===== src/rtl/multi_byte_alu_sequencer.sv =====
// multi_byte_alu_sequencer: runs a byte-wide ALU LSB-first over NUM_BYTES
// bytes, chaining carry/borrow, and reports the wide result and flags.
//
// Ports:
//   clk_i, rst_i         clock, synchronous active-high reset
//   start_i              request, sampled in IDLE only
//   a_i, b_i             wide operands, latched on accepted start
//   f_i                  ALU function code, latched on accepted start
//   carry_borrow_i       carry/borrow into byte 0
//   busy_o, done_o       busy in RUN/DONE, one-cycle done pulse
//   y_o                  wide result, held until next accepted start
//   carry_borrow_o       final carry/borrow (add/sub only)
//   status_flag_o        wide status flag

package multi_byte_alu_pkg;
    localparam int DATA_WIDTH    = 8;
    localparam int CONTROL_WIDTH = 3;

    localparam logic [CONTROL_WIDTH-1:0] OUTPUT_A_PLUS_B  = 3'd0;
    localparam logic [CONTROL_WIDTH-1:0] OUTPUT_A_MINUS_B = 3'd1;
    localparam logic [CONTROL_WIDTH-1:0] OUTPUT_A_AND_B   = 3'd2;
    localparam logic [CONTROL_WIDTH-1:0] OUTPUT_A_OR_B    = 3'd3;
    localparam logic [CONTROL_WIDTH-1:0] OUTPUT_A_XOR_B   = 3'd4;
    localparam logic [CONTROL_WIDTH-1:0] OUTPUT_NOT_A     = 3'd5;
    localparam logic [CONTROL_WIDTH-1:0] OUTPUT_A         = 3'd6;
    localparam logic [CONTROL_WIDTH-1:0] OUTPUT_B         = 3'd7;

    localparam logic [1:0] DEFAULT_FLAG  = 2'd0;
    localparam logic [1:0] OVERFLOW_FLAG = 2'd1;
    localparam logic [1:0] ZERO_FLAG     = 2'd2;
    localparam logic [1:0] NEGATIVE_FLAG = 2'd3;
endpackage

module eight_bit_alu
    import multi_byte_alu_pkg::*;
(
    input  logic [DATA_WIDTH-1:0]    a_i,
    input  logic [DATA_WIDTH-1:0]    b_i,
    input  logic [CONTROL_WIDTH-1:0] f_i,
    input  logic                     carry_borrow_i,
    output logic [DATA_WIDTH-1:0]    y_o,
    output logic                     carry_borrow_o
);
    logic [DATA_WIDTH:0] sum;
    logic [DATA_WIDTH:0] diff;
    logic [DATA_WIDTH:0] cb;

    always_comb begin
        cb   = {{DATA_WIDTH{1'b0}}, carry_borrow_i};
        // Bit DATA_WIDTH of the 9-bit difference is set when it wraps negative.
        sum  = {1'b0, a_i} + {1'b0, b_i} + cb;
        diff = {1'b0, a_i} - {1'b0, b_i} - cb;
        y_o            = '0;
        carry_borrow_o = 1'b0;
        case (f_i)
            OUTPUT_A_PLUS_B: begin
                y_o            = sum[DATA_WIDTH-1:0];
                carry_borrow_o = sum[DATA_WIDTH];
            end
            OUTPUT_A_MINUS_B: begin
                y_o            = diff[DATA_WIDTH-1:0];
                carry_borrow_o = diff[DATA_WIDTH];
            end
            OUTPUT_A_AND_B: y_o = a_i & b_i;
            OUTPUT_A_OR_B:  y_o = a_i | b_i;
            OUTPUT_A_XOR_B: y_o = a_i ^ b_i;
            OUTPUT_NOT_A:   y_o = ~a_i;
            OUTPUT_A:       y_o = a_i;
            OUTPUT_B:       y_o = b_i;
            default:        y_o = '0;
        endcase
    end
endmodule

module multi_byte_alu_sequencer
    import multi_byte_alu_pkg::*;
#(
    parameter int NUM_BYTES = 2
) (
    input  logic                              clk_i,
    input  logic                              rst_i,
    input  logic                              start_i,
    input  logic [NUM_BYTES*DATA_WIDTH-1:0]   a_i,
    input  logic [NUM_BYTES*DATA_WIDTH-1:0]   b_i,
    input  logic [CONTROL_WIDTH-1:0]          f_i,
    input  logic                              carry_borrow_i,
    output logic                              busy_o,
    output logic                              done_o,
    output logic [NUM_BYTES*DATA_WIDTH-1:0]   y_o,
    output logic                              carry_borrow_o,
    output logic [1:0]                        status_flag_o
);
    localparam int W  = NUM_BYTES * DATA_WIDTH;
    localparam int IW = (NUM_BYTES > 1) ? $clog2(NUM_BYTES) : 1;
    localparam logic [IW-1:0] LAST = IW'(NUM_BYTES - 1);

    typedef enum logic [1:0] {IDLE, RUN, DONE} state_t;

    state_t                   state, state_n;
    logic [W-1:0]             a_q, b_q, res_q, res_n;
    logic [CONTROL_WIDTH-1:0] f_q;
    logic                     chain_q;
    logic [IW-1:0]            idx;
    logic [DATA_WIDTH-1:0]    alu_y;
    logic                     alu_c;
    logic [W+DATA_WIDTH-1:0]  shift;
    logic                     arith;
    logic                     c_n;
    logic [1:0]               flag_n;

    // Operands shift right each RUN cycle, so byte 0 always feeds the ALU.
    eight_bit_alu u_alu (
        .a_i            (a_q[DATA_WIDTH-1:0]),
        .b_i            (b_q[DATA_WIDTH-1:0]),
        .f_i            (f_q),
        .carry_borrow_i (chain_q),
        .y_o            (alu_y),
        .carry_borrow_o (alu_c)
    );

    always_ff @(posedge clk_i) begin
        if (rst_i) state <= IDLE;
        else       state <= state_n;
    end

    always_comb begin
        state_n = state;
        unique case (state)
            IDLE:    if (start_i) state_n = RUN;
            RUN:     if (idx == LAST) state_n = DONE;
            DONE:    state_n = IDLE;
            default: state_n = IDLE;
        endcase

        // New byte enters at the top; after NUM_BYTES shifts it is aligned.
        shift = {alu_y, res_q};
        res_n = shift[W+DATA_WIDTH-1:DATA_WIDTH];

        arith = (f_q == OUTPUT_A_PLUS_B) || (f_q == OUTPUT_A_MINUS_B);
        c_n   = arith & alu_c;

        if (f_q == OUTPUT_A_PLUS_B && alu_c)
            flag_n = OVERFLOW_FLAG;
        else if (f_q == OUTPUT_A_MINUS_B && alu_c)
            flag_n = NEGATIVE_FLAG;
        else if (res_n == '0)
            flag_n = ZERO_FLAG;
        else
            flag_n = DEFAULT_FLAG;
    end

    always_ff @(posedge clk_i) begin
        if (rst_i) begin
            a_q            <= '0;
            b_q            <= '0;
            f_q            <= '0;
            chain_q        <= 1'b0;
            idx            <= '0;
            res_q          <= '0;
            y_o            <= '0;
            carry_borrow_o <= 1'b0;
            status_flag_o  <= DEFAULT_FLAG;
        end else begin
            if (state == IDLE && start_i) begin
                a_q     <= a_i;
                b_q     <= b_i;
                f_q     <= f_i;
                chain_q <= carry_borrow_i;
                idx     <= '0;
            end else if (state == RUN) begin
                a_q     <= a_q >> DATA_WIDTH;
                b_q     <= b_q >> DATA_WIDTH;
                res_q   <= res_n;
                chain_q <= alu_c;
                idx     <= idx + IW'(1);
                if (idx == LAST) begin
                    y_o            <= res_n;
                    carry_borrow_o <= c_n;
                    status_flag_o  <= flag_n;
                end
            end
        end
    end

    assign busy_o = (state != IDLE);
    assign done_o = (state == DONE);
endmodule


===== config.mk =====
export PLATFORM = asap7
export DESIGN_NAME = multi_byte_alu_sequencer
export DESIGN_NICKNAME = d
export VERILOG_FILES = /design/src/rtl/multi_byte_alu_sequencer.sv
export SDC_FILE = /design/constraint.sdc
export NUM_CORES = 1
export LEC_CHECK = 0
export BUFFER_PORTS_ARGS = -buffer_cell BUFx2_ASAP7_75t_R
export CORE_ASPECT_RATIO = 1.75
export CORE_MARGIN = 0.75
export CORE_UTILIZATION = 53
export CORNER = BC
export CTS_CLUSTER_DIAMETER = 15
export DETAILED_ROUTE_END_ITERATION = 8
export PLACE_DENSITY = 0.78
export RECOVER_POWER = 100
export SLEW_MARGIN = 20
export SYNTH_ARGS = -nofsm -noshare
export SYNTH_HDL_FRONTEND = slang
export SYNTH_SLANG_ARGS = --single-unit

===== constraint.sdc =====
# times in ps, capacitances in fF
create_clock -name clk_i -period 340 [get_ports clk_i]
set_input_delay 68 -clock clk_i [delete_from_list [all_inputs] [get_ports clk_i]]
set_output_delay 68 -clock clk_i [all_outputs]
set_load 3 [all_outputs]

==> impl_results.md, run 1 <==
* Crit path max-delay family: adder cells
* Antenna diodes at 0
* DR pass1 iterations at 4
* Share of post-route cells with drive strength above 1 at 38.8%
* Post-route ant nets at 0
* Final setup viols at 1
* Synthesized area at 60.7 um2
* Worst slew margin at between 50% and 60%
* M3 wire len at slightly below 700 um
* YS warnings at 1
* Int Power at around 0.56 mW
* DRC marker count from the first detailed-route iteration at about 110
* Worst slack, placed at -14.0 ps
* HP Class: input pin to register
* Synth-to-layout area growth at 12.9%
* Fin. Hold Viols at 0
* Clock share of power at between 20 and 30%
* Mapped Avg Cell Area at between 0.1 and 0.15 um2
* Non-filler cells, final at between 600 and 700
* CTS Sinks at between 60 and 70
* Routed WL at about 1200 um
* GP Congestion at 0.552
* CP Data Required Time at approximately 380 ps
* Final period util at 101%
* Yosys cell types at 41
* P_leak at roughly 44 nW
* Reg clk slew, reported paths at 17 ps
* Pins Over Slew Limit at 0
* Worst path max stage delay at between 40 and 50 ps
* Worst-path fanout max at 4
* Core area at about 110 um2
* I/O pins at 60
* Max_cap viols at 0
* IO buf count at 59
* Setup TNS at -4.75 ps
* Gr usage total at 10.1%
* Worst-margin pin slew at about 160 ps
* M4 routed WL at 58 um
* Die Y at between 15 and 20 um
* Max Fclk at 2900 MHz
* Max clock buf depth at 2
* Row cnt at 52
* Clk_skew at 3.91 ps
* DR WL/cell at 1.77 um
* Die ar. at 150 um2
* First-pass GRT wire length at between 1500 and 2000 um
* Gate power share at 32.4%
* Critical-path cell list: INVx2 -> FAx1 -> MAJx2 -> MAJx2 -> INVx2 -> FAx1 -> INVx1 -> FAx1 -> INVx1 -> FAx1 -> MAJx2 -> MAJx2 -> OR2x2 -> AND4x1 -> AND5x1 -> AO21x2
* CP max stage cell: DFFHQNx1
* Gr ovfl total at 0
* Via density per instance at around 6.7
* Nets@finish at between 600 and 700
* Power Dens Cells at between 10,000 and 15,000 nW/um2
* Worst VDD drop at a little under 3 mV
* WS Path Type: register to register
* Synthesis-stage register bit count at 65
* Final worst slack at -4.75 ps
* Hpwl dp at roughly 950 um
* DP Area at 66.8 um2
* Sequential fraction of design power at approximately 40%
* Die width at between 9 and 10 um
* Design area at roughly 68 um2
* Clock latency on the worst-skew pair at ~48 ps
* Vias at between 4,000 and 5,000
* Data arrival time of the critical path at ~380 ps
* Largest net degree at the start of global routing at 54
* Synth Instances at approximately 500
* Post-route DRC at 0
* P_sw at roughly 0.27 mW
* # H-tree levels at 3
* Root buf cell: BUFx4
* CP bufs+invs at 4
* Fin crit period at around 340 ps
* Syn_nets at about 550
* CTS tree: done
* Violated checks: setup timing
* Switching Share at 32.1%
* M2 WL at ~370 um
* RSZ-0062 raised after global routing: yes
* CTS Hold Buffers Added at 0
* Post-synth top flop: DFFHQNx1
* Initial core utilization at ~54%
* Outcome: complete, but fails checks
* Num CTS Buffers at 9
* Seq/Total Area, Yosys at between 30% and 40%
* Worst Setup End Kind: register
* Vias in the first global route at 4,407
* Startpoint Class: register
* Placed cell count at around 650
* Post-synth ARST share at 0%
## cell usage in the layout (no fill, tap or decap), types with 2 or more instances in the layout
cell type | Yosys | layout
OR4x1 | 8 | 8
OA21x2 | 34 | 34
BUFx3 | 6 | 22
MAJx2 | 9 | 9
INVx2 | 8 | 10
AOI22x1 | 2 | 2
XOR2x2 | 2 | 2
BUFx4 | 0 | 9
FAx1 | 8 | 8
OA211x2 | 25 | 25
INVx3 | 1 | 3
AND2x2 | 18 | 18
AO21x1 | 21 | 21
AOI211x1 | 3 | 3
BUFx2 | 27 | 68
NOR2x1 | 24 | 24
AO32x1 | 17 | 17
AND4x1 | 5 | 6
OAI22x1 | 11 | 11
OAI21x1 | 4 | 4
AO22x1 | 5 | 5
INVx1 | 62 | 60
DFFHQNx1 | 65 | 64
XNOR2x1 | 4 | 4
AOI21x1 | 23 | 23
AO221x1 | 2 | 2
AND3x1 | 13 | 13
NAND2x1 | 32 | 32
OR3x1 | 34 | 34
XNOR2x2 | 3 | 3
OR2x2 | 5 | 5
## through the flow
step	utilization (%)	power (mW)	hold slack (ps)
global route	60.6	0.848	34.2
detailed placement	59.1	0.608	35.5
CTS	60.7	0.827	35.6
finish	60.6	0.829	35.5
global placement	59.1	0.604	35.2
floorplan	-	0.577	34.4
## power by group through the flow
stage	registers (mW)	clock network (mW)	logic (mW)
detailed placement	0.341	0	0.267
finish	0.331	0.230	0.268
global route	0.332	0.237	0.279
CTS	0.331	0.229	0.268
global placement	0.340	0	0.264
floorplan	0.334	0	0.242
## timing repair
action / in CTS / in global routing
pin swaps: 7 / 2
gates resized for setup: 1 / 0
endpoints found under the hold margin: 0 / 0
setup buffers: 0 / 0
endpoints found under the setup margin: 3 / 5
## cell usage after synthesis, drive strengths merged (3+ instances only)
library cell,instances,share of area [%]
AND2,19,2.8
AND3,14,2.0
AND4,6,1.0
AO21,22,3.2
AO22,5,1.1
AO32,17,3.3
AOI21,23,4.4
AOI211,3,0.87
BUF,42,6.1
DFFHQN,65,31
FA,8,2.7
INV,71,5.4
MAJ,9,1.9
NAND2,32,4.6
NOR2,24,3.5
OA21,34,5.7
OA211,25,4.8
OAI21,4,0.77
OAI22,11,2.6
OR2,5,0.72
OR3,34,4.9
OR4,8,1.3
XNOR2,7,1.9
## final cells by class
cell class                      instances  area [um2]
Clock inverter                          3       0.262
Sequential cell                        65        19.0
Multi-Input combinational cell        321        34.7
Inverter                               71        3.28
Tap cell                              104        3.03
Clock buffer                           13        1.57
Fill cell                             625        44.5
Timing Repair Buffer                   87        6.66
## final timing paths
check        slack, ps     from  cells past startpoint               end
min                 35  b_i[11]                      3           b_q[11]
max                 -5   b_q[0]                     16  status_flag_o[1]
max reg2reg         -5   b_q[0]                     16  status_flag_o[1]
min reg2reg         36  y_o[12]                      1           y_o[12]
## worst min-delay path, cell delays in order
cell and delay [ps]:
BUFx2 11, NAND2x1 8, AOI21x1 7
## state kept, by name, summed over array words and instances (netlist names)
name,cells
a_q,16
b_q,16
chain_q,1
f_q,3
idx,1
res_q,8
state,2
status_flag_o,2
y_o,16
## routing by layer
metal  vias up  global-route usage, %  part of all wire, %
M7           -                      0                    0
M6           0                      0                    0
M5           0                   4.28                  4.7
M4          54                   2.44                  4.9
M3         202                   24.2                   59
M2        2420                   17.3                   31
M1        1802                      -                    -
## cell families after synthesis
logic type               synth area share, %
XOR/XNOR                                2.48
AO/OA/AOI/OAI                           28.7
flip-flops                              31.3
AND/OR/NAND/NOR                         21.4
buffers and inverters                   11.5
adder cells (fa/ha/maj)                 4.64
Note: power is estimated with default switching activity, not from simulation.
==> run 2, diff against run 1 <==
- BUFFER_PORTS_ARGS: -buffer_cell BUFx2_ASAP7_75t_R -> not set
- CORE_UTILIZATION: 53 -> 57
- DONT_BUFFER_PORTS: not set -> 1
==> impl_results.md, run 2 (synthesis gave the netlist of run 1 again) <==
* Most common cell after layout, fill and taps aside: DFFHQNx1 (was BUFx2)
* CP startpoint: a_q[0] (was b_q[0])
* Final setup viols at 1 (unchanged)
* Hpwl dp at 882 um (was 946 um)
* Vias at 4,245 (was 4,478)
* Worst VDD drop at 2.35 mV (was 2.88 mV)
* Num CTS Buffers at 9 (unchanged)
* I/O pins at 60 (unchanged)
* Die Y at 15.1 um (was 15.7 um)
* First-pass GRT wire length at 1800 um (was 1930 um)
* Final period util at 102% (was 101%)
* Most frequent cells in the layout: DFFHQNx1, INVx1, OR3x1, OA21x2, NAND2x1 (was BUFx2, DFFHQNx1, INVx1)
* Largest net degree at the start of global routing at 54 (unchanged)
* Final worst slack at -8.18 ps (was -4.75 ps)
* Antenna diodes at 0 (unchanged)
* Core area at 105 um2 (was 113 um2)
* CTS Hold Buffers Added at 0 (unchanged)
* IO buf count at 0 (was 59)
* Share of post-route cells with drive strength above 1 at 31.1% (was 38.8%)
* CTS Sinks at 65 (unchanged)
* Worst Setup End Kind: register (unchanged)
* Critical-path cell list: INVx2 -> FAx1 -> MAJx2 -> MAJx2 -> INVx2 -> FAx1 -> INVx1 -> FAx1 -> INVx1 -> FAx1 -> BUFx3 -> NAND2x1 -> AO21x1 -> OA211x2 -> OA211x2 -> AND5x1 -> AO21x2 (was INVx2 -> FAx1 -> MAJx2 -> MAJx2 -> INVx2 -> FAx1 -> INVx1 -> FAx1 -> INVx1 -> FAx1 -> MAJx2 -> MAJx2 -> OR2x2 -> AND4x1 -> AND5x1 -> AO21x2)
* Routed WL at 1130 um (was 1180 um)
* Initial core utilization at 57.8% (was 53.7%)
* Pins Over Slew Limit at 0 (unchanged)
* Violated checks: setup timing (unchanged)
* DR WL/cell at 1.89 um (was 1.77 um)
* Row cnt at 50 (was 52)
* Nets@finish at 542 (was 602)
* Worst Hold Launch: rst_i (was b_i[11])
* Crit path max-delay family: adder cells (unchanged)
* GP Congestion at 0.551 (was 0.552)
* Die width at 9.30 um (was 9.59 um)
* CTS tree: done (unchanged)
* Worst slack, placed at -17.3 ps (was -14.0 ps)
* Vias in the first global route at 4,111 (was 4,407)
* Data arrival time of the critical path at 387 ps (was 383 ps)
* Fin. Hold Viols at 0 (unchanged)
* Power consumption at 0.767 mW (was 0.829 mW)
* # H-tree levels at 3 (unchanged)
* Synth-to-layout area growth at 4.78% (was 12.9%)
* Root buf cell: BUFx4 (unchanged)
* WS Path Type: register to register (unchanged)
* Max Fclk at 2870 MHz (was 2900 MHz)
* P_leak at 40.0 nW (was 43.6 nW)
* Fin crit period at 348 ps (was 345 ps)
* Worst slew margin at 50.5% (was 51.6%)
* Worst-margin pin slew at 159 ps (was 155 ps)
* Worst-path fanout max at 4 (unchanged)
* CP bufs+invs at 5 (was 4)
* Startpoint Class: register (unchanged)
* HP Class: input pin to register (unchanged)
* Gr ovfl total at 0 (unchanged)
* RR Startpoint: a_q[0] (was b_q[0])
* CP max stage cell: DFFHQNx2 (was DFFHQNx1)
* Registers with the most flip-flops: a_q (16), b_q (16), y_o (16) (unchanged)
* Max clock buf depth at 2 (unchanged)
* RSZ-0062 raised after global routing: yes (unchanged)
* Worst hold slack at 18.5 ps (was 35.5 ps)
* Max_cap viols at 0 (unchanged)
* CP Data Required Time at 378 ps (was 379 ps)
* Gr usage total at 9.97% (was 10.1%)
* Top cell by count, worst path: FAx1
* DR pass1 iterations at 4 (unchanged)
* Reg clk slew, reported paths at 15 ps (was 17 ps)
* Post-route DRC at 0 (unchanged)
* Clk_skew at 2.69 ps (was 3.91 ps)
* Power Dens Cells at 12,100 nW/um2 (about the same)
* Worst path max stage delay at 45 ps (was 42 ps)
* Post-route ant nets at 0 (unchanged)
* Via density per instance at 7.09 (was 6.74)
* Clock latency on the worst-skew pair at 46 ps (was 48 ps)
* Setup TNS at -8.18 ps (was -4.75 ps)
* Outcome: complete, but fails checks (unchanged)
* Die ar. at 141 um2 (was 150 um2)
* DRC marker count from the first detailed-route iteration at 113 (was 108)
* Fillers at 608 (was 625)
-- run 2: cell types whose count changed in the layout (fill, tap and decap cells not counted), sizes merged --
cell  change
BUF      -58
INV       -3
-- run 2: layer usage --
layer	track usage (%)	routed length (um)
M7	0	0
M6	0	0
M5	3.72	44
M4	2.92	82
M3	24.6	660
M2	16.4	344
-- run 2: what timing repair did --
action                                  CTS  global route
setup buffers                             1             0
pin swaps                                 7             3
hold endpoints to repair                  0             0
gates resized for setup                   1             0
endpoints found under the setup margin    4             5
-- run 2: where the power goes --
group          switching (mW)  internal [mW]
registers              0.0188          0.312
logic                   0.129          0.123
clock network          0.0955         0.0887
-- run 2: metrics by stage --
step | instances | cell area (um2) | util, %
final | 599 | 63.6 | 60.5
after global routing | 599 | 63.6 | 60.5
after CTS | 599 | 63.7 | 60.7
after detailed placement | 583 | 62.2 | 59.2
after global placement | 583 | 62.2 | 59.2
after floorplan | 499 | 60.7 | -
-- run 2: layout make-up --
type	instances	area (um2)	area share, %
sequential	65	19.0	29.8
tap	100	2.92	4.59
timing repair buffer	27	2.29	3.60
inverter	71	3.27	5.14
clock buffer	15	1.40	2.20
multi-input combinational	321	34.7	54.6
-- run 2: worst paths after layout --
check	to	slack [ps]	cells past startpoint
max	status_flag_o[1]	-8	17
min	res_q[13]	18	1
max reg2reg	status_flag_o[1]	-8	17
min reg2reg	y_o[15]	36	1
